The PDK used here is ASAP7 with modified .lib files: the timing, capacitance and power values were changed, while the .lef, .gds and wire RC files are unchanged. All results below are for the modified .lib, and differ from what the original PDK gives.

==> src/rtl/video_timing_gen.sv <==
// Raster timing generator: h/v counters, syncs, active window, preload and row pulses.
// Define VTG_PAL_PAD_EN to shift the PAL active window down by PAL_PAD lines.
module video_timing_gen #(
    parameter int H_TOTAL      = 228,
    parameter int H_SYNC       = 16,
    parameter int H_ACT_START  = 40,
    parameter int PRELOAD_LEAD = 2,
    parameter int V_TOTAL_NTSC = 262,
    parameter int V_TOTAL_PAL  = 312,
    parameter int V_FS_LINES   = 3,
    parameter int V_ACT_START  = 40,
    parameter int ACTIVE_LINES = 192,
    parameter int ROW_LINES    = 12,
    parameter int PAL_PAD      = 25,
    parameter int H_W          = 9,
    parameter int V_W          = 9
) (
    input  logic           clk,
    input  logic           reset,
    input  logic           format_req,
    output logic           format,
    output logic           hsn,
    output logic           fsn,
    output logic           preload,
    output logic           rowclear,
    output logic           active,
    output logic [H_W-1:0] h_count,
    output logic [V_W-1:0] v_count,
    output logic [3:0]     row_line,
    output logic           format_changed
);

    localparam logic [H_W-1:0] H_LAST  = H_W'(H_TOTAL - 1);
    localparam logic [H_W-1:0] H_SYNC_C = H_W'(H_SYNC);
    localparam logic [H_W-1:0] H_ACT_C = H_W'(H_ACT_START);
    localparam logic [H_W-1:0] H_PRE_C = H_W'(H_ACT_START - PRELOAD_LEAD);
    localparam logic [V_W-1:0] V_LAST_N = V_W'(V_TOTAL_NTSC - 1);
    localparam logic [V_W-1:0] V_LAST_P = V_W'(V_TOTAL_PAL - 1);
    localparam logic [V_W-1:0] V_FS_C  = V_W'(V_FS_LINES);
    localparam logic [V_W-1:0] VS_BASE = V_W'(V_ACT_START);
    localparam logic [V_W-1:0] VS_PAD  = V_W'(V_ACT_START + PAL_PAD);
    localparam logic [V_W-1:0] V_ACT_N = V_W'(ACTIVE_LINES);
    localparam logic [3:0]     ROW_LAST = 4'(ROW_LINES - 1);

`ifdef VTG_PAL_PAD_EN
    localparam logic PAD_EN = 1'b1;
`else
    localparam logic PAD_EN = 1'b0;
`endif

    logic           h_wrap;
    logic           f_wrap;
    logic           fmt_nx;
    logic           vact_nx;
    logic [H_W-1:0] h_nx;
    logic [V_W-1:0] v_nx;
    logic [V_W-1:0] v_last;
    logic [V_W-1:0] vs_nx;
    logic [V_W-1:0] v_rel;
    logic [3:0]     row_nx;

    // Everything is derived from next-state counters so outputs align with them.
    always_comb begin
        h_wrap = (h_count == H_LAST);
        v_last = format ? V_LAST_P : V_LAST_N;
        f_wrap = h_wrap && (v_count == v_last);
        h_nx   = h_wrap ? '0 : h_count + 1'b1;
        v_nx   = v_count;
        if (h_wrap) begin
            v_nx = f_wrap ? '0 : v_count + 1'b1;
        end
        fmt_nx  = f_wrap ? format_req : format;
        vs_nx   = (PAD_EN && fmt_nx) ? VS_PAD : VS_BASE;
        v_rel   = v_nx - vs_nx;
        vact_nx = (v_nx >= vs_nx) && (v_rel < V_ACT_N);
        row_nx  = row_line;
        if (!vact_nx) begin
            row_nx = '0;
        end else if (h_wrap) begin
            if (v_nx == vs_nx || row_line == ROW_LAST) begin
                row_nx = '0;
            end else begin
                row_nx = row_line + 1'b1;
            end
        end
    end

    always_ff @(posedge clk) begin
        if (reset) begin
            h_count        <= '0;
            v_count        <= '0;
            row_line       <= '0;
            format         <= 1'b0;
            format_changed <= 1'b0;
            preload        <= 1'b0;
            rowclear       <= 1'b0;
            active         <= 1'b0;
            hsn            <= 1'b0;
            fsn            <= 1'b0;
        end else begin
            h_count        <= h_nx;
            v_count        <= v_nx;
            row_line       <= row_nx;
            format         <= fmt_nx;
            format_changed <= f_wrap && (format_req != format);
            preload        <= vact_nx && (h_nx == H_PRE_C);
            rowclear       <= vact_nx && (h_nx == '0) && (row_nx == '0);
            active         <= vact_nx && (h_nx >= H_ACT_C);
            hsn            <= (h_nx >= H_SYNC_C);
            fsn            <= (v_nx >= V_FS_C);
        end
    end

endmodule

==> config.mk <==
export PLATFORM = asap7
export DESIGN_NAME = video_timing_gen
export DESIGN_NICKNAME = d
export VERILOG_FILES = /design/src/rtl/video_timing_gen.sv
export SDC_FILE = /design/constraint.sdc
export NUM_CORES = 1
export LEC_CHECK = 0
export BC_NLDM_LIB_FILES = /design/modified/asap7sc7p5t_AO_RVT_FF_nldm_211120.lib /design/modified/asap7sc7p5t_INVBUF_RVT_FF_nldm_220122.lib /design/modified/asap7sc7p5t_OA_RVT_FF_nldm_211120.lib /design/modified/asap7sc7p5t_SIMPLE_RVT_FF_nldm_211120.lib /design/modified/asap7sc7p5t_SEQ_RVT_FF_nldm_220123.lib
export BUFFER_PORTS_ARGS = -buffer_cell BUFx2_ASAP7_75t_R
export CAP_MARGIN = 25
export CORE_ASPECT_RATIO = 1.75
export CORE_UTILIZATION = 28
export CORNER = BC
export DETAILED_ROUTE_END_ITERATION = 7
export PLACE_DENSITY = 0.47
export SLEW_MARGIN = 20
export SYNTH_ARGS = -nofsm -noshare
export SYNTH_HDL_FRONTEND = slang
export SYNTH_SLANG_ARGS = --single-unit
export TNS_END_PERCENT = 5
==> constraint.sdc <==
# times in ps, capacitances in fF
create_clock -name clk -period 370 [get_ports clk]
set_clock_uncertainty 5 [all_clocks]
set_input_delay 55.5 -clock clk [delete_from_list [all_inputs] [get_ports clk]]
set_output_delay 55.5 -clock clk [all_outputs]
set_load 3 [all_outputs]
==> asap7_excerpts/config.mk <==
# From asap7/config.mk (excerpt)
# A value set with ?= is a default, which the design's own settings replace.
export DONT_USE_CELLS          = *x1p*_ASAP7* *xp*_ASAP7*
export DONT_USE_CELLS          += SDF* ICG*
export IO_PLACER_H             ?= M4
export IO_PLACER_V             ?= M5
export PLACE_DENSITY ?= 0.60
export MIN_ROUTING_LAYER       ?= M2
export MIN_CLK_ROUTING_LAYER   ?= M4
export MAX_ROUTING_LAYER       ?= M7
==> asap7_excerpts/tech.lef <==
# From asap7/lef/asap7_tech_1x_201209.lef (excerpt)
LAYER M2
  TYPE ROUTING ;
  DIRECTION HORIZONTAL ;
  WIDTH 0.018 ;
  PITCH 0.045 0.036 ;
END M2
LAYER M3
  TYPE ROUTING ;
  DIRECTION VERTICAL ;
  PITCH 0.036 ;
  WIDTH 0.018 ;
END M3
LAYER M4
  TYPE ROUTING ;
  DIRECTION HORIZONTAL ;
  PITCH 0.048 ;
  WIDTH 0.024 ;
END M4
LAYER M5
  TYPE ROUTING ;
  DIRECTION VERTICAL ;
  PITCH 0.048 ;
  WIDTH 0.024 ;
END M5
LAYER M6
  TYPE ROUTING ;
  DIRECTION HORIZONTAL ;
  PITCH 0.064 ;
  WIDTH 0.032 ;
END M6
LAYER M7
  TYPE ROUTING ;
  DIRECTION VERTICAL ;
  PITCH 0.064 ;
  WIDTH 0.032 ;
  TYPE ROUTING ;
  DIRECTION VERTICAL ;
END M7
# From asap7/lef/asap7sc7p5t_28_R_1x_220121a.lef (excerpt)
SITE asap7sc7p5t
  CLASS CORE ;
  SIZE 0.054 BY 0.270 ;
END asap7sc7p5t
==> asap7_excerpts/setRC.tcl <==
# From asap7/setRC.tcl (excerpt)
# kohm/um and fF/um, for estimates until the routed wires are extracted.
set_layer_rc -layer M2 -resistance 4.62311E-02 -capacitance 1.84542E-01
set_layer_rc -layer M3 -resistance 3.63251E-02 -capacitance 1.53955E-01
set_layer_rc -layer M4 -resistance 2.03083E-02 -capacitance 1.89434E-01
set_layer_rc -layer M5 -resistance 1.93005E-02 -capacitance 1.71593E-01
set_layer_rc -layer M6 -resistance 1.18619E-02 -capacitance 1.76146E-01
set_layer_rc -layer M7 -resistance 1.25311E-02 -capacitance 1.47030E-01
set_wire_rc -signal -resistance 3.23151E-02 -capacitance 1.73323E-01
set_wire_rc -clock -resistance 5.13971E-02 -capacitance 1.44549E-01
==> asap7_excerpts/modified/cells.lib <==
/* Modified .lib (not the original ASAP7 values) */
/* An excerpt, not the whole library; the values are the modified ones that the flow read. Cells:
   for some kinds of gate, the type with the most total area after synthesis (run 1). Some cells of
   the worst setup path after layout (run 1) are included. Some of that path's arcs have their delay
   table, with only the index points near the path's slews and loads. Where several tables fit an
   arc's edges, the slowest sets its delay; tables that set no delay on this path are left out. The
   other tables are samples, cut to their first index points. All files have the units and
   conditions of the first. Other cells, attributes and tables are omitted. */
/* /design/modified/asap7sc7p5t_AO_RVT_FF_nldm_211120.lib (modified) */
library (asap7sc7p5t_AO_RVT_FF_nldm_211120) {
  delay_model : table_lookup;
  capacitive_load_unit (1,ff);
  leakage_power_unit : "1pW";
  time_unit : "1ps";
  voltage_unit : "1V";
  nom_voltage : 0.77;
  lu_table_template (delay_template_7x7_x1) {
    variable_1 : input_net_transition;
    variable_2 : total_output_net_capacitance;
  }
  cell (AO21x1_ASAP7_75t_R) {
    area : 0.08748;
    leakage_power () {
      value : 118.922;
    }
    pin (Y) {
      direction : output;
      function : "(A1 * A2) + (B)";
      max_capacitance : 46.08;
    }
    pin (A1) {
      direction : input;
      capacitance : 0.657208;
      rise_capacitance : 0.657208;
      fall_capacitance : 0.648293;
    }
    pin (A2) {
      direction : input;
      capacitance : 0.672223;
      rise_capacitance : 0.672223;
      fall_capacitance : 0.672041;
    }
    pin (B) {
      direction : input;
      capacitance : 0.672531;
      rise_capacitance : 0.664427;
      fall_capacitance : 0.672531;
    }
  }
  cell (AOI221x1_ASAP7_75t_R) {
    area : 0.20412;
    pin (Y) {
      direction : output;
      function : "(!A1 * !B1 * !C) + (!A1 * !B2 * !C) + (!A2 * !B1 * !C) + (!A2 * !B2 * !C)";
      max_capacitance : 46.08;
      timing () {
        related_pin : "B2";
        timing_sense : negative_unate;
        timing_type : combinational;
        when : "(A1 * !A2 * B1 * !C)";
        cell_rise (delay_template_7x7_x1) {
          index_1 ("20, 40, 80");
          index_2 ("0.72, 1.44");
          values ( \
            "17.1514, 21.1119", \
            "20.8874, 25.6409", \
            "25.8853, 31.9896" \
          );
        }
      }
    }
    pin (A1) {
      direction : input;
      capacitance : 1.0342;
      rise_capacitance : 1.01612;
      fall_capacitance : 1.0342;
    }
    pin (A2) {
      direction : input;
      capacitance : 0.985492;
      rise_capacitance : 0.974913;
      fall_capacitance : 0.985492;
    }
    pin (B1) {
      direction : input;
      capacitance : 1.03674;
      rise_capacitance : 1.02022;
      fall_capacitance : 1.03674;
    }
    pin (B2) {
      direction : input;
      capacitance : 0.99343;
      rise_capacitance : 0.983625;
      fall_capacitance : 0.99343;
    }
    pin (C) {
      direction : input;
      capacitance : 1.01054;
      rise_capacitance : 1.01054;
      fall_capacitance : 1.0093;
    }
  }
}
/* /design/modified/asap7sc7p5t_INVBUF_RVT_FF_nldm_220122.lib (modified) */
library (asap7sc7p5t_INVBUF_RVT_FF_nldm_211120) {
  lu_table_template (delay_template_7x7_x1) {
    variable_1 : input_net_transition;
    variable_2 : total_output_net_capacitance;
  }
  power_lut_template (power_template_7x7_x1) {
    variable_1 : input_transition_time;
    variable_2 : total_output_net_capacitance;
  }
  cell (BUFx2_ASAP7_75t_R) {
    area : 0.0729;
    leakage_power () {
      value : 223.535;
    }
    pin (Y) {
      direction : output;
      function : "A";
      max_capacitance : 92.16;
      timing () {
        related_pin : "A";
        timing_sense : positive_unate;
        timing_type : combinational;
        cell_rise (delay_template_7x7_x1) {
          index_1 ("5, 10, 20");
          index_2 ("1.44, 2.88, 5.76");
          values ( \
            "13.0897, 15.4487, 19.6318", \
            "14.6625, 17.0155, 21.2012", \
            "17.4499, 19.7882, 23.9633" \
          );
        }
      }
    }
    pin (A) {
      direction : input;
      capacitance : 0.640517;
      rise_capacitance : 0.640517;
      fall_capacitance : 0.640144;
    }
  }
  cell (INVx1_ASAP7_75t_R) {
    area : 0.04374;
    leakage_power () {
      value : 63.6016;
    }
    pin (Y) {
      direction : output;
      function : "!A";
      max_capacitance : 46.08;
      timing () {
        related_pin : "A";
        timing_sense : negative_unate;
        timing_type : combinational;
        cell_rise (delay_template_7x7_x1) {
          index_1 ("5, 10");
          index_2 ("0.72, 1.44, 2.88");
          values ( \
            "4.47881, 6.18182, 9.51658", \
            "5.75337, 7.632, 10.9517" \
          );
        }
      }
      internal_power () {
        related_pin : "A";
        rise_power (power_template_7x7_x1) {
          index_1 ("5, 10, 20");
          index_2 ("0.72, 1.44");
          values ( \
            "0.13738, 0.141489", \
            "0.132274, 0.134746", \
            "0.134057, 0.135024" \
          );
        }
      }
    }
    pin (A) {
      direction : input;
      capacitance : 0.64953;
      rise_capacitance : 0.649494;
      fall_capacitance : 0.64953;
    }
  }
}
/* /design/modified/asap7sc7p5t_OA_RVT_FF_nldm_211120.lib (modified) */
library (asap7sc7p5t_OA_RVT_FF_nldm_211120) {
  lu_table_template (delay_template_7x7_x1) {
    variable_1 : input_net_transition;
    variable_2 : total_output_net_capacitance;
  }
  cell (OA211x2_ASAP7_75t_R) {
    area : 0.11664;
    leakage_power () {
      value : 131.844;
    }
    pin (Y) {
      direction : output;
      function : "(A1 * B * C) + (A2 * B * C)";
      max_capacitance : 92.16;
      timing () {
        related_pin : "A1";
        timing_sense : positive_unate;
        timing_type : combinational;
        cell_rise (delay_template_7x7_x1) {
          index_1 ("5, 10");
          index_2 ("1.44, 2.88, 5.76");
          values ( \
            "24.1988, 27.8044, 33.7595", \
            "25.9734, 29.4594, 35.4431" \
          );
        }
      }
    }
    pin (A1) {
      direction : input;
      capacitance : 0.600694;
      rise_capacitance : 0.595669;
      fall_capacitance : 0.600694;
    }
    pin (A2) {
      direction : input;
      capacitance : 0.633165;
      rise_capacitance : 0.632774;
      fall_capacitance : 0.633165;
    }
    pin (B) {
      direction : input;
      capacitance : 0.485089;
      rise_capacitance : 0.485089;
      fall_capacitance : 0.477623;
    }
    pin (C) {
      direction : input;
      capacitance : 0.49646;
      rise_capacitance : 0.49646;
      fall_capacitance : 0.487448;
    }
  }
}
/* /design/modified/asap7sc7p5t_SIMPLE_RVT_FF_nldm_211120.lib (modified) */
library (asap7sc7p5t_SIMPLE_RVT_FF_nldm_250407) {
  lu_table_template (delay_template_7x7) {
    variable_1 : input_net_transition;
    variable_2 : total_output_net_capacitance;
  }
  power_lut_template (power_template_7x7) {
    variable_1 : input_transition_time;
    variable_2 : total_output_net_capacitance;
  }
  cell (AND3x1_ASAP7_75t_R) {
    area : 0.08748;
    cell_leakage_power : 159.271;
    leakage_power () {
      value : 159.271;
    }
    pin (Y) {
      direction : output;
      function : "(A * B * C)";
      max_capacitance : 46.08;
      timing () {
        related_pin : "A";
        timing_sense : positive_unate;
        timing_type : combinational;
        cell_rise (delay_template_7x7) {
          index_1 ("5, 10");
          index_2 ("0.72, 1.44, 2.88");
          values ( \
            "13.9499, 16.2171, 20.0886", \
            "15.062, 17.3167, 21.1821" \
          );
        }
      }
      internal_power () {
        related_pin : "C";
        rise_power (power_template_7x7) {
          index_1 ("5, 10");
          index_2 ("0.72, 1.44, 2.88");
          values ( \
            "0.365746, 0.375679, 0.387664", \
            "0.354961, 0.364787, 0.37681" \
          );
        }
      }
    }
    pin (A) {
      direction : input;
      capacitance : 0.816653;
      rise_capacitance : 0.815527;
      fall_capacitance : 0.816653;
    }
    pin (B) {
      direction : input;
      capacitance : 0.765559;
      rise_capacitance : 0.765559;
      fall_capacitance : 0.751595;
    }
    pin (C) {
      direction : input;
      capacitance : 0.806771;
      rise_capacitance : 0.806771;
      fall_capacitance : 0.791848;
    }
  }
  cell (NAND2x1_ASAP7_75t_R) {
    area : 0.08748;
    cell_leakage_power : 107.344;
    leakage_power () {
      value : 107.344;
    }
    pin (Y) {
      direction : output;
      function : "(!A) + (!B)";
      max_capacitance : 46.08;
      timing () {
        related_pin : "A";
        timing_sense : negative_unate;
        timing_type : combinational;
        cell_rise (delay_template_7x7) {
          index_1 ("5, 10");
          index_2 ("0.72, 1.44");
          values ( \
            "10.0814, 12.6844", \
            "12.2122, 14.8307" \
          );
        }
      }
    }
    pin (A) {
      direction : input;
      capacitance : 1.13293;
      rise_capacitance : 1.13293;
      fall_capacitance : 1.09758;
    }
    pin (B) {
      direction : input;
      capacitance : 1.13458;
      rise_capacitance : 1.13289;
      fall_capacitance : 1.13458;
    }
  }
  cell (NOR2x1_ASAP7_75t_R) {
    area : 0.08748;
    cell_leakage_power : 76.149;
    leakage_power () {
      value : 76.149;
    }
    pin (Y) {
      direction : output;
      function : "(!A * !B)";
      max_capacitance : 46.08;
      timing () {
        related_pin : "B";
        timing_sense : negative_unate;
        timing_type : combinational;
        cell_rise (delay_template_7x7) {
          index_1 ("10, 20, 40");
          index_2 ("0.72, 1.44");
          values ( \
            "11.2466, 14.4281", \
            "13.9517, 18.2108", \
            "17.5757, 23.1119" \
          );
        }
      }
    }
    pin (A) {
      direction : input;
      capacitance : 1.07855;
      rise_capacitance : 1.04222;
      fall_capacitance : 1.07855;
    }
    pin (B) {
      direction : input;
      capacitance : 1.09315;
      rise_capacitance : 1.09315;
      fall_capacitance : 1.09121;
    }
  }
  cell (OR3x1_ASAP7_75t_R) {
    area : 0.08748;
    cell_leakage_power : 107.026;
    leakage_power () {
      value : 107.026;
    }
    pin (Y) {
      direction : output;
      function : "(A) + (B) + (C)";
      max_capacitance : 46.08;
    }
    pin (A) {
      direction : input;
      capacitance : 0.601399;
      rise_capacitance : 0.601399;
      fall_capacitance : 0.60027;
    }
    pin (B) {
      direction : input;
      capacitance : 0.564132;
      rise_capacitance : 0.553343;
      fall_capacitance : 0.564132;
    }
    pin (C) {
      direction : input;
      capacitance : 0.594567;
      rise_capacitance : 0.58251;
      fall_capacitance : 0.594567;
    }
  }
  cell (OR5x1_ASAP7_75t_R) {
    area : 0.11664;
    pin (Y) {
      direction : output;
      function : "(A) + (B) + (C) + (D) + (E)";
      max_capacitance : 46.08;
      timing () {
        related_pin : "A";
        timing_sense : positive_unate;
        timing_type : combinational;
        cell_fall (delay_template_7x7) {
          index_1 ("5, 10, 20, 40");
          index_2 ("2.88, 5.76, 11.52");
          values ( \
            "43.767, 54.9884, 74.4252", \
            "45.0816, 56.3082, 75.7556", \
            "48.3789, 59.6002, 79.0281", \
            "55.0744, 66.2893, 85.7962" \
          );
        }
      }
    }
    pin (A) {
      direction : input;
      capacitance : 0.521953;
      rise_capacitance : 0.521953;
      fall_capacitance : 0.520201;
    }
    pin (B) {
      direction : input;
      capacitance : 0.48068;
      rise_capacitance : 0.470197;
      fall_capacitance : 0.48068;
    }
    pin (C) {
      direction : input;
      capacitance : 0.478836;
      rise_capacitance : 0.467845;
      fall_capacitance : 0.478836;
    }
    pin (D) {
      direction : input;
      capacitance : 0.47921;
      rise_capacitance : 0.467365;
      fall_capacitance : 0.47921;
    }
    pin (E) {
      direction : input;
      capacitance : 0.516717;
      rise_capacitance : 0.504118;
      fall_capacitance : 0.516717;
    }
  }
  cell (XNOR2x2_ASAP7_75t_R) {
    area : 0.16038;
    cell_leakage_power : 234.635;
    leakage_power () {
      value : 234.635;
    }
    pin (Y) {
      direction : output;
      function : "(A * B) + (!A * !B)";
      max_capacitance : 92.16;
      timing () {
        related_pin : "B";
        timing_sense : negative_unate;
        timing_type : combinational;
        when : "!A";
        cell_fall (delay_template_7x7) {
          index_1 ("20, 40");
          index_2 ("1.44, 2.88");
          values ( \
            "42.6124, 46.6024", \
            "46.6825, 50.6358" \
          );
        }
      }
    }
    pin (A) {
      direction : input;
      capacitance : 1.40691;
      rise_capacitance : 1.39858;
      fall_capacitance : 1.40691;
    }
    pin (B) {
      direction : input;
      capacitance : 1.31864;
      rise_capacitance : 1.31864;
      fall_capacitance : 1.19368;
    }
  }
}
/* /design/modified/asap7sc7p5t_SEQ_RVT_FF_nldm_220123.lib (modified) */
library (asap7sc7p5t_SEQ_RVT_FF_nldm_220123) {
  lu_table_template (delay_template_7x7) {
    variable_1 : input_net_transition;
    variable_2 : total_output_net_capacitance;
  }
  power_lut_template (passive_power_template_7x1) {
    variable_1 : input_transition_time;
  }
  cell (DFFHQNx1_ASAP7_75t_R) {
    area : 0.2916;
    leakage_power () {
      value : 369.21;
    }
    pin (QN) {
      direction : output;
      function : "IQN";
      max_capacitance : 46.08;
      timing () {
        related_pin : "CLK";
        timing_sense : non_unate;
        timing_type : rising_edge;
        cell_fall (delay_template_7x7) {
          index_1 ("10, 20");
          index_2 ("0.72, 1.44, 2.88, 5.76");
          values ( \
            "45.8946, 50.7513, 58.6092, 70.6574", \
            "49.587, 54.445, 62.2947, 74.3468" \
          );
        }
      }
    }
    pin (CLK) {
      direction : input;
      capacitance : 0.694273;
      rise_capacitance : 0.688207;
      fall_capacitance : 0.694273;
      internal_power () {
        when : "(!D * !QN)";
        fall_power (passive_power_template_7x1) {
          index_1 ("5, 10, 20");
          values ( \
            "0.934321, 0.926779, 0.920067" \
          );
        }
      }
    }
    pin (D) {
      direction : input;
      capacitance : 0.826395;
      rise_capacitance : 0.826395;
      fall_capacitance : 0.82361;
    }
    ff (IQN,IQNN) {
      clocked_on : "CLK";
      next_state : "!D";
    }
  }
}
The following results are with the modified .lib, not the original.
## Word-level counts from Yosys, hierarchy flattened

Index checks and enable logic that the tools add are counted.

| word-level totals | value |
|---|---|
| bits in registers | 29 |
| bits in latches | 0 |
| RAM bits | 0 |
| bits in read-only memories | 0 |
| bits of input ports | 3 |
| output and inout port bits | 29 |
| word-level logic and storage cells | 42 |
| memories kept | 0 |

| operators by class | value |
|---|---|
| $add $sub $neg | 4 |
| multipliers | 0 |
| divide/modulo/power cells | 0 |
| $lt $le $gt $ge | 5 |
| eq/ne operators | 6 |
| shift-type cells | 0 |
| multiplexer cells | 7 |
| bitwise gates (word level) | 0 |
| reductions and logical operators | 10 |

Operators by type and width:

| operator | count |
|---|---|
| 9-bit two-way mux | 3 |
| 9-bit by 1-bit adder with 9-bit output, second input constant | 2 |
| 9-bit by 6-bit == test with 1-bit output, second input constant | 2 |
| 9-bit by 6-bit greater-or-equal comparator with 1-bit output, second input constant | 2 |
| 4-bit two-way mux | 3 |
| 9-bit by 8-bit == test with 1-bit output, second input constant | 1 |
| 9-bit == test | 1 |
| 9-bit by 2-bit greater-or-equal comparator with 1-bit output, second input constant | 1 |
| 9-bit by 5-bit greater-or-equal comparator with 1-bit output, second input constant | 1 |
| 9-bit logical NOT | 1 |
| 9-bit by 8-bit less-than comparator with 1-bit output, second input constant | 1 |
| 9-bit by 6-bit subtractor with 9-bit output, second input constant | 1 |
| 1-bit logical AND | 7 |
| 6-bit two-way mux | 1 |
| 4-bit by 1-bit adder with 4-bit output, second input constant | 1 |
| 4-bit == test, second input constant | 1 |
| 4-bit logical NOT | 1 |
| 1-bit logical OR | 1 |
| 1-bit != test | 1 |

## Logic depth before layout (Yosys ltp)

Gate-level depths: netlist (run 1).

| logic depth | value |
|---|---|
| word-level depth | 12 |
| gate-level depth with buffers | 9 |
| depth with buffers taken out | 7 |

## Least setup slack after synthesis (run 1)

Ideal clock, no wire load.

| timing | value |
|---|---|
| path kind | register -> register |
| from | register h_count[6] |
| to | register rowclear |
| setup time | 16.0 ps |
| data arrival time | 350.5 ps |
| data required time | 349.0 ps |
| setup slack | -1.5 ps |
| stages on the path, launching flop included | 10 |
| buffers on the path | 2 |
| period minus slack after synthesis | 371.5 ps |
| path through | DFFHQNx1 -> BUFx4f -> OR4x1 -> OR5x1 -> OR4x1 -> BUFx2 -> NOR2x1 -> XNOR2x2 -> OR5x2 -> AOI221x1 |

| between the ends | value |
|---|---|
| word-level cells in the longest chain between the ends | 11 |
| elaborated cells on any way between the ends | 19 |
| those cells by class | add/sub: 2; order compare: 2; eq/ne: 2; mux: 6; reduce/logical: 7 |

Ends and longest elaborated chain:

| element | RTL line | source |
|---|---|---|
| start, declared | 27 | `output logic [H_W-1:0] h_count,` |
| start signal, assigned | 101 | `h_count <= h_nx;` |
| branches (longest 10 deep; another with 9-bit by 6-bit subtractor with 9-bit output) | n/a |  |
| 1-bit logical AND * | 107 | `rowclear <= vact_nx && (h_nx == '0) && (row_nx == '0);` |
| end signal, assigned | 107 |  |
| end, declared | 25 | `output logic rowclear,` |

Every way passes the cells marked *.
A chain may end at the register's enable or synchronous reset.

## Final worst setup path (run 1)

Same ends and word-level chain as after synthesis.

## Cells and area after synthesis (run 1), for the excerpt's cell types

Cells by type:

| cell | count | area of all instances (um^2) |
|---|---|---|
| DFFHQNx1 | 29 | 8.456 |
| INVx1 | 34 | 1.487 |
| AND3x1 | 14 | 1.225 |
| AO21x1 | 13 | 1.137 |
| OR3x1 | 12 | 1.050 |
| NAND2x1 | 10 | 0.875 |
| NOR2x1 | 10 | 0.875 |
| XNOR2x2 | 5 | 0.802 |
| OA211x2 | 6 | 0.700 |
| BUFx2 | 8 | 0.583 |
| OR5x1 | 4 | 0.467 |
| AOI221x1 | 1 | 0.204 |
| types not in the excerpt (18) | 55 | 6.211 |
| total | 201 | 24.072 |

## Worst setup path after layout (run 1), arc by arc

Extracted parasitics: loads include the wires, and delays are computed at the effective capacitance, not at the whole load.

| start of the path | value |
|---|---|
| path kind | register -> register |
| clock arrival at the launching flip-flop | 43.4 ps |

Arcs:

| cell | pins | edges | wire delay to the input (ps) | input transition (ps) | fanout | load (fF) | cell delay (ps) | arrival at the output (ps) |
|---|---|---|---|---|---|---|---|---|
| DFFHQNx1 | CLK to QN | rise to fall | 0.0 | 18.6 | 2 | 1.60 | 54.8 | 98.2 |
| OR4x1 | C to Y | fall to fall | 0.1 | 24.9 | 2 | 1.21 | 40.1 | 138.3 |
| OR5x1 | A to Y | fall to fall | 0.1 | 16.6 | 4 | 2.92 | 47.3 | 185.7 |
| OR4x1 | C to Y | fall to fall | 0.3 | 31.0 | 2 | 2.00 | 44.9 | 230.9 |
| NOR2x1 | B to Y | fall to rise | 0.1 | 23.5 | 1 | 1.42 | 18.9 | 250.0 |
| XNOR2x2 | B to Y | rise to fall | 0.1 | 23.9 | 3 | 2.13 | 45.3 | 295.4 |
| OR5x2 | A to Y | fall to fall | 0.1 | 17.3 | 5 | 4.70 | 55.3 | 350.8 |
| AOI221x1 | B2 to Y | fall to rise | 0.4 | 31.6 | 1 | 0.86 | 20.2 | 371.3 |

| at the end point | value |
|---|---|
| data arrival time | 371.4 ps |
| data required time | 391.8 ps |
| setup slack | 20.4 ps |

The following results are with the modified .lib, not the original.
==> results.sh, run 1 <==
export IMPL_synthesis_nets=204
export IMPL_cts_root_buf="BUFx4"
export IMPL_ios=32
export IMPL_grt_overflow_total=0
export IMPL_n_fill_cell=481
export IMPL_p_per_area_mw_per_mm2=8969
export IMPL_grt_pass1_wl_um=874
export IMPL_max_cap_violations=0
export IMPL_layout_min_cycle_time_ps=349.6
export IMPL_netlist_area_um2=24.07
export IMPL_cp_max_fo=5
export IMPL_h_tree_depth=2
export IMPL_drt_m2_wl_um=202
export IMPL_die_h_um=14.26
export IMPL_syn_to_final_growth_pct=26.47
export IMPL_finalInstanceArea_um2=30.44
export IMPL_cts_buffers=5
export IMPL_drv_slew=0
export IMPL_start_kind="register"
export IMPL_clock_sinks=29
export IMPL_drt_initial_drc_count=41
export IMPL_setup_tns_ps=0
export IMPL_hold_viol=0
export IMPL_via_per_inst=5.586
export IMPL_drive_gt1_share_pct=37.90
export IMPL_num_antenna_cells=0
export IMPL_rsz0062_at_grt="false"
export IMPL_drtAntennaViolNets=0
export IMPL_grt_pass1_vias=1799
export IMPL_m4RoutedLength_um=31
export IMPL_postLayoutCoreUtil_pct=35.97
export IMPL_status="finished, final reports clean"
export IMPL_yosys_cell_types_count=30
export IMPL_dpl_hpwl_um=435.9
export IMPL_wl_per_cell_um=1.618
export IMPL_cts_resized=0
export IMPL_core_um2=84.64
export IMPL_ys_warn_count=1
export IMPL_synthCells=201
export IMPL_die_area_um2=128.5
export IMPL_num_vias=1888
export IMPL_seq_area_frac_synth_pct=35.13
export IMPL_postCtsHoldBufs=0
export IMPL_worstMarginPinSlew_ps=89.72
export IMPL_setup_viol=0
export IMPL_grt_use_total_pct=5.513
export IMPL_endpoint_kind="register"
export IMPL_slew_headroom_pct=71.96
export IMPL_hp_class="primary input to register"
export IMPL_path_clk_slew_ps=19
export IMPL_core_rowCount=45
export IMPL_fin_crit_sh_pct=94.48
export IMPL_start_util_pct=28.44
export IMPL_wl_m3_um=293
export IMPL_wl_um=547
export IMPL_dr_pass1_iters=3
export IMPL_fmax_ghz=2.861
export IMPL_p_leak_nw=42.34
export IMPL_die_w_um=9.008
export IMPL_drcViolationCount=0
export IMPL_worst_endpoint_arrival_ps=371
export IMPL_clkLatencyLatePin_ps=44
export IMPL_ir_drop_mv=1.647
export IMPL_synth_avg_cell_area_um2=0.1198
export IMPL_io_buffer_count=31
export IMPL_required_ps=392
export IMPL_worstSetupPathType="register to register"
export IMPL_cts_buffer_depth=2
export IMPL_nets=250
export IMPL_gp_congestion=0.5407
export IMPL_dpl_cell_area_um2=29.74
export IMPL_grt_max_degree=17
export IMPL_place_worst_setup_slack_ps=29.09
export IMPL_setup_slack_ps=20.41
export IMPL_cts_tree="done"
export IMPL_post_cts_setup_buffers=0
export IMPL_yosys_register_bits=29
==> per-layer routing <==
metal | vias to the layer above | global-route usage (%) | part of all wire, %
M1 | 770 | - | -
M5 | 0 | 2.549 | 3.7
M7 | - | 0 | 0
M4 | 25 | 1.679 | 5.7
M6 | 0 | 0 | 0
M2 | 1014 | 10.52 | 37
M3 | 79 | 11.88 | 54
==> flip-flops by register name, summed over array words and instances, names as in the netlist <==
name / cells
active: 1
format: 1
format_changed: 1
fsn: 1
h_count: 9
hsn: 1
preload: 1
row_line: 4
rowclear: 1
v_count: 9
==> power by group <==
group          total, mW  switching [mW]  internal (mW)
Clock             0.0978          0.0544         0.0434
Sequential         0.155         0.00158          0.154
Combinational     0.0199          0.0101        0.00985
==> worst max-delay path: stages, from the launching register on <==
cell,delay (ps)
DFFHQNx1,55
OR4x1,40
OR5x1,47
OR4x1,45
NOR2x1,19
XNOR2x2,45
OR5x2,55
AOI221x1,20
==> cell families after synthesis <==
| group | synth area share (%) |
|---|---|
| and+or+nand+nor | 31.92 |
| buffers and inverters | 9.328 |
| AOI/OAI and AO/OA | 18.23 |
| DFF | 35.13 |
| xor gates and xnor gates | 5.391 |
==> area by class of cell <==
type	instances	area [um^2]	area share [%]
repair buffers	48	3.747	12.31
flip-flops and latches	29	8.456	27.78
multi-input cells	128	13.37	43.92
inverters	35	1.545	5.077
clock inverters	3	0.1895	0.6226
well taps	90	2.624	8.621
clock buffers	5	0.5103	1.676
==> worst paths after layout <==
check | startpoint | to | slack, ps | depth (start not counted)
worst max-delay path | h_count[6] | rowclear | 20 | 7
worst min-delay path | reset | v_count[5] | 23 | 2
worst max register to register | h_count[6] | rowclear | 20 | 7
worst min register to register | h_count[0] | h_count[0] | 60 | 2
==> Yosys cell counts <==
cell,n,area (um^2)
OR3x1,12,1.050
AO221x1,1,0.1458
AO211x2,2,0.4666
AND5x1,1,0.1166
AND2x2,12,1.050
BUFx4f,1,0.1166
NOR2x1,10,0.8748
AND4x1,6,0.6124
OA21x2,5,0.5103
OR5x2,1,0.1312
OR4x1,6,0.6124
DFFHQNx1,29,8.456
NOR3x1,2,0.3208
OAI21x1,4,0.4666
AOI21x1,4,0.4666
XNOR2x1,1,0.1750
OAI22x1,1,0.1458
OA211x2,6,0.6998
AND3x1,14,1.225
BUFx2,8,0.5832
OA22x2,1,0.1458
AO21x1,13,1.137
INVx1,34,1.487
XOR2x2,2,0.3208
OR5x1,4,0.4666
NAND2x1,10,0.8748
XNOR2x2,5,0.8019
OR2x2,4,0.3499
AOI221x1,1,0.2041
INVx2,1,0.05832
==> cell usage in the layout (no fill, tap or decap), types with 2 or more instances in the layout <==
cell	synthesis	final
XNOR2x2	5	5
OA21x2	5	5
AO211x2	2	2
OR2x2	4	4
INVx3	0	2
AO21x1	13	13
AND2x2	12	12
NAND2x1	10	10
NOR3x1	2	2
OAI21x1	4	4
OR4x1	6	6
BUFx4	0	5
OR3x1	12	12
OA211x2	6	6
INVx1	34	35
BUFx2	8	31
BUFx3	0	17
XOR2x2	2	2
DFFHQNx1	29	29
NOR2x1	10	10
OR5x1	4	4
AOI21x1	4	4
AND3x1	14	14
AND4x1	6	6
==> stage by stage <==
stage	hold WS, ps	total power, mW	std cells
2_1_floorplan	47.61	0.1753	201
5_1_grt	23.03	0.2793	338
3_3_place_gp	59.45	0.1811	330
4_1_cts	22.90	0.2750	338
3_5_place_dp	59.46	0.1811	330
6_report	23.21	0.2730	338
Power figures use the tool's default switching activity.
==> run 2: changes to the inputs <==
--- a/config.mk
+++ b/config.mk
@@ -12,7 +12,7 @@
 export CORE_UTILIZATION = 28
 export CORNER = BC
 export DETAILED_ROUTE_END_ITERATION = 7
-export PLACE_DENSITY = 0.47
+export PLACE_DENSITY = 0.45
 export SLEW_MARGIN = 20
 export SYNTH_ARGS = -nofsm -noshare
 export SYNTH_HDL_FRONTEND = slang
==> constraint.sdc (replaced) <==
# times in ps, capacitances in fF
create_clock -name clk -period 380 [get_ports clk]
set_clock_uncertainty 5 [all_clocks]
set_input_delay 38 -clock clk [delete_from_list [all_inputs] [get_ports clk]]
set_output_delay 38 -clock clk [all_outputs]
set_load 3 [all_outputs]
The following results are with the modified .lib, not the original.
==> run 2 against run 1 <==
  * Critical path depth did not move
  * Routed wire length rose by 0.73%
  * Hold slack lost 18 ps
  * Maximum frequency shrank 2.2%
  * Design area is 0.62% lower
  * Via count fell by 3.1%
  * Highest routed layer unchanged
==> results.sh, run 2 (synthesis results as in run 1) <==
export IMPL_max_cap_violations=0
export IMPL_cp_max_fo=5
export IMPL_crit_top_cell="OR4x1"
export IMPL_drive_gt1_share_pct=37.55
export IMPL_layout_common_cells="34 x INVx1, 31 x BUFx2, 29 x DFFHQNx1"
export IMPL_nets=247
export IMPL_cts_root_buf="BUFx4"
export IMPL_ios=32
export IMPL_fin_crit_sh_pct=94.05
export IMPL_regToRegSetupSlack_ps=23
export IMPL_crit_path_start="h_count[7]"
export IMPL_netSwitchingPower_mw=0.06846
export IMPL_drtAntennaViolNets=0
export IMPL_path_cells="OR4x1 -> OR5x1 -> OR4x1 -> NOR2x1 -> XNOR2x2 -> OR5x2 -> AOI221x1"
export IMPL_largest_registers="h_count: 9 flops, v_count: 9 flops, row_line: 4 flops"
export IMPL_setup_viol=0
export IMPL_hp_class="primary input to register"
export IMPL_p_int_mw=0.2031
export IMPL_die_h_um=14.26
export IMPL_fmax_ghz=2.798
export IMPL_p_per_area_mw_per_mm2=8977
export IMPL_p_seq_share_pct=55.6
export IMPL_dpl_hpwl_um=429.9
export IMPL_wl_per_cell_um=1.645
export IMPL_highest_layer="M5"
export IMPL_cts_resized=0
export IMPL_start_util_pct=28.44
export IMPL_drcViolationCount=0
export IMPL_io_buffer_count=31
export IMPL_cpLargestDelayFamily="simple AND/OR/NAND/NOR gates"
export IMPL_die_w_um=9.008
export IMPL_dr_pass1_iters=2
export IMPL_wl_um=551
export IMPL_grt_overflow_total=0
export IMPL_syn_to_final_growth_pct=25.68
export IMPL_worstReg2RegEnd="rowclear"
export IMPL_drt_initial_drc_count=48
export IMPL_path_clk_slew_ps=19
export IMPL_setup_tns_ps=0
export IMPL_drt_m2_wl_um=203
export IMPL_cp_slowest_cell="OR5x2"
export IMPL_layout_min_cycle_time_ps=357.4
export IMPL_hold_viol=0
export IMPL_holdPathStages=2
export IMPL_p_leak_nw=41.29
export IMPL_p_clk_share_pct=37.2
export IMPL_wl_m3_um=299
export IMPL_finalInstanceArea_um2=30.25
export IMPL_worstSetupPathType="register to register"
export IMPL_h_tree_depth=2
export IMPL_gp_congestion=0.5393
export IMPL_m4RoutedLength_um=27
export IMPL_path_depth=7
export IMPL_clock_sinks=29
export IMPL_core_um2=84.64
export IMPL_via_per_inst=5.463
export IMPL_grt_use_total_pct=5.550
export IMPL_core_rowCount=45
export IMPL_dpl_cell_area_um2=29.48
export IMPL_status="finished, final reports clean"
export IMPL_grt_pass1_wl_um=878
export IMPL_endpoint_kind="register"
export IMPL_rsz0062_at_grt="false"
export IMPL_worstMarginPinSlew_ps=91.86
export IMPL_ir_drop_mv=1.755
export IMPL_multiInputGateArea_um2=13.37
export IMPL_grt_max_degree=17
export IMPL_postCtsHoldBufs=0
export IMPL_cts_buffers=5
export IMPL_cts_tree="done"
export IMPL_netSwitchingFraction_pct=25.21
export IMPL_hp_start="reset"
export IMPL_die_area_um2=128.5
export IMPL_start_kind="register"
export IMPL_num_vias=1830
export IMPL_cpPeakStageDelay_ps=56
export IMPL_drv_slew=0
export IMPL_n_fill_cell=462
export IMPL_num_antenna_cells=0
export IMPL_rr_worst_depth=7
export IMPL_hold_path_endpoint="v_count[5]"
export IMPL_slew_headroom_pct=71.29
export IMPL_critPathBufInv=0
export IMPL_comb_power_share_pct=7.1
export IMPL_layout_commonest_cell="INVx1"
export IMPL_timing_rr_start="h_count[7]"
export IMPL_grt_pass1_vias=1813
export IMPL_clkLatencyLatePin_ps=44
export IMPL_worst_endpoint_arrival_ps=381
export IMPL_post_cts_setup_buffers=0
export IMPL_cts_buffer_depth=2
export IMPL_required_ps=403
export IMPL_ff_latch_area_um2=8.456
==> run 2: changes by cell type in the layout (fill, tap and decap cells not counted), sizes merged <==
cell,before,now
BUF,53,50
==> run 2: worst reg2reg max path, stage by stage, from the launching register on <==
cell	delay, ps
DFFHQNx1	54
OR4x1	40
OR5x1	55
OR4x1	46
NOR2x1	19
XNOR2x2	46
OR5x2	56
AOI221x1	21
==> run 2: how the worst max path moves through the flow <==
stage               endpoint
floorplan           rowclear
global placement    rowclear
detailed placement  rowclear
CTS                 rowclear
global route        rowclear
finish              rowclear
==> run 2: cell type report <==
type / count / share of cell area [%]
flip-flops and latches: 29 / 27.95
clock buffers: 5 / 1.687
well taps: 90 / 8.675
repair buffers: 45 / 11.52
inverters: 35 / 5.108
multi-input cells: 128 / 44.19
clock inverters: 3 / 0.8675
==> run 2: power groups by stage <==
stage	sequential [mW]	combinational, mW	clock [mW]
CTS	0.151	0.0196	0.104
global placement	0.157	0.0196	0
floorplan	0.157	0.0140	0
detailed placement	0.157	0.0195	0
finish	0.151	0.0194	0.101
global route	0.151	0.0202	0.108
==> run 2: stage by stage <==
stage	cells	hold WS, ps	power, mW	utilization [%]	setup slack [ps]
5_1_grt	335	4.308	0.2791	35.75	15.47
4_1_cts	335	3.628	0.2750	35.75	23.02
2_1_floorplan	201	30.11	0.1707	-	8.493
3_3_place_gp	327	54.52	0.1765	34.83	32.21
6_report	335	5.083	0.2716	35.75	22.61
3_5_place_dp	327	54.88	0.1763	34.83	30.40
==> run 2: routing by layer <==
layer	vias to the layer above	track usage, %
M1	766	-
M2	961	10.41
M3	78	12.24
M4	25	1.383
M5	0	2.677
M6	0	0
M7	-	0
==> run 3: changes to the inputs <==
--- a/config.mk
+++ b/config.mk
@@ -8,11 +8,15 @@
 export BC_NLDM_LIB_FILES = /design/modified/asap7sc7p5t_AO_RVT_FF_nldm_211120.lib /design/modified/asap7sc7p5t_INVBUF_RVT_FF_nldm_220122.lib /design/modified/asap7sc7p5t_OA_RVT_FF_nldm_211120.lib /design/modified/asap7sc7p5t_SIMPLE_RVT_FF_nldm_211120.lib /design/modified/asap7sc7p5t_SEQ_RVT_FF_nldm_220123.lib
 export BUFFER_PORTS_ARGS = -buffer_cell BUFx2_ASAP7_75t_R
 export CAP_MARGIN = 25
+export CELL_PAD_IN_SITES_DETAIL_PLACEMENT = 1
+export CELL_PAD_IN_SITES_GLOBAL_PLACEMENT = 2
 export CORE_ASPECT_RATIO = 1.75
+export CORE_MARGIN = 2.5
 export CORE_UTILIZATION = 28
 export CORNER = BC
+export CTS_BUF_LIST = BUFx8_ASAP7_75t_R
 export DETAILED_ROUTE_END_ITERATION = 7
-export PLACE_DENSITY = 0.45
+export PLACE_DENSITY = 0.65
 export SLEW_MARGIN = 20
 export SYNTH_ARGS = -nofsm -noshare
 export SYNTH_HDL_FRONTEND = slang
The following results are with the modified .lib, not the original.
==> run 3 against run 2 <==
  * Count of clock-buffer cells in the layout unchanged
  * Clock power increased by 31%
  * Utilization increased by 1.1 points
  * Flip-flop and latch count unchanged
  * Register-to-register slack improved by 2 ps
  * Critical endpoint unchanged
==> results.sh, run 3 (synthesis results as in run 1) <==
export IMPL_final_cell_count_no_fill=333
export IMPL_place_worst_setup_slack_ps=31.11
export IMPL_drcViolationCount=0
export IMPL_cts_buffers=5
export IMPL_grt_max_degree=17
export IMPL_ios=32
export IMPL_cpPeakStageDelay_ps=56
export IMPL_grt_pass1_vias=1769
export IMPL_cp_slowest_cell="OR5x2"
export IMPL_cpLargestDelayFamily="simple AND/OR/NAND/NOR gates"
export IMPL_via_per_inst=5.483
export IMPL_hold_viol=0
export IMPL_path_clk_slew_ps=12
export IMPL_worstMarginPinSlew_ps=89.21
export IMPL_wl_m3_um=322
export IMPL_postCtsHoldBufs=0
export IMPL_core_um2=82.76
export IMPL_core_rowCount=44
export IMPL_holdWs_ps=13.96
export IMPL_grt_overflow_total=0
export IMPL_layout_commonest_cell="INVx1"
export IMPL_crit_top_cell="OR4x1"
export IMPL_cts_tree="done"
export IMPL_num_antenna_cells=0
export IMPL_die_w_um=12.01
export IMPL_drt_initial_drc_count=37
export IMPL_postLayoutCoreUtil_pct=36.86
export IMPL_netSwitchingPower_mw=0.06614
export IMPL_cts_buffer_depth=2
export IMPL_h_tree_depth=2
export IMPL_drv_slew=0
export IMPL_p_per_area_mw_per_mm2=9947
export IMPL_rsz0062_at_grt="false"
export IMPL_fmax_ghz=2.817
export IMPL_start_util_pct=29.09
export IMPL_wl_per_cell_um=1.829
export IMPL_required_ps=395
export IMPL_setup_viol=0
export IMPL_status="finished, final reports clean"
export IMPL_dpl_hpwl_um=501.1
export IMPL_worst_endpoint_arrival_ps=370
export IMPL_grt_pass1_wl_um=934
export IMPL_p_leak_nw=42.28
export IMPL_fin_crit_sh_pct=93.42
export IMPL_path_cells="OR4x1 -> OR5x1 -> OR4x1 -> NOR2x1 -> XNOR2x2 -> OR5x2 -> AOI221x1"
export IMPL_max_cap_violations=0
export IMPL_dp_cells=325
export IMPL_layout_min_cycle_time_ps=355.0
export IMPL_layout_common_cells="35 x INVx1, 31 x BUFx2, 29 x DFFHQNx1"
export IMPL_start_kind="register"
export IMPL_setup_slack_ps=25.00
export IMPL_cts_root_buf="BUFx8"
export IMPL_setup_tns_ps=0
export IMPL_ir_drop_mv=2.468
export IMPL_wl_um=609
export IMPL_netSwitchingFraction_pct=21.80
export IMPL_gp_congestion=0.5348
export IMPL_worstSetupPathType="register to register"
export IMPL_comb_power_share_pct=6.3
export IMPL_grt_use_total_pct=3.556
export IMPL_drt_m2_wl_um=218
export IMPL_hp_class="primary input to register"
export IMPL_cts_resized=0
export IMPL_dr_pass1_iters=4
export IMPL_p_clk_share_pct=43.5
export IMPL_die_area_um2=207.3
export IMPL_slew_headroom_pct=72.12
export IMPL_p_seq_share_pct=50.2
export IMPL_clkLatencyLatePin_ps=38
export IMPL_p_int_mw=0.2372
export IMPL_clock_sinks=29
export IMPL_critPathBufInv=0
export IMPL_drtAntennaViolNets=0
export IMPL_syn_to_final_growth_pct=26.71
export IMPL_num_vias=1826
export IMPL_endpoint_kind="register"
export IMPL_m4RoutedLength_um=39
export IMPL_largest_registers="h_count: 9 flops, v_count: 9 flops, row_line: 4 flops"
export IMPL_io_buffer_count=31
export IMPL_cp_max_fo=5
export IMPL_drive_gt1_share_pct=37.14
export IMPL_post_cts_setup_buffers=0
export IMPL_nets=247
export IMPL_die_h_um=17.26
-- run 3: changes by cell type in the layout (fill, tap and decap cells not counted) --
cell	change
BUFx4	-5
BUFx8	+5
INVx1	+1
INVx2	+1
INVx3	-2
INVx5	+1
INVx6	-1
-- run 3: cell type report --
class | count | area [um^2]
flip-flops and latches | 29 | 8.456
clock buffers | 5 | 0.8748
clock inverters | 3 | 0.2041
inverters | 35 | 1.545
fillers | 535 | 52.25
repair buffers | 45 | 3.485
well taps | 88 | 2.566
multi-input cells | 128 | 13.37
-- run 3: final timing paths --
kind	from	to	slack (ps)	cells past startpoint
max reg2reg	h_count[7]	rowclear	25	7
max	h_count[7]	rowclear	25	7
min	reset	v_count[5]	14	2
min reg2reg	h_count[0]	h_count[0]	60	2
-- run 3: metal layers --
metal  part of all wire [%]  up-vias  global-route usage [%]
M2                       36      977                   6.106
M1                        -      764                       -
M5                      4.8        0                   1.817
M7                        0        -                       0
M4                      6.4       21                   1.356
M3                       53       64                   7.899
M6                        0        0                       0
-- run 3: through the flow --
stage | cell area [um^2] | power (mW)
finish | 30.50 | 0.3034
global route | 30.50 | 0.3107
CTS | 30.50 | 0.3063
detailed placement | 29.42 | 0.1763
global placement | 29.42 | 0.1763
floorplan | 24.07 | 0.1707
-- run 3: power groups by stage --
stage | Sequential, mW | Combinational [mW] | Clock [mW]
after floorplan | 0.157 | 0.0140 | 0
after global placement | 0.157 | 0.0195 | 0
after detailed placement | 0.157 | 0.0195 | 0
after CTS | 0.152 | 0.0196 | 0.135
after global routing | 0.152 | 0.0202 | 0.138
final | 0.152 | 0.0193 | 0.132
-- run 3: worst register-to-register path, stage by stage (launching register included) --
cell	delay, ps
DFFHQNx1	52
OR4x1	41
OR5x1	55
OR4x1	45
NOR2x1	19
XNOR2x2	45
OR5x2	56
AOI221x1	21
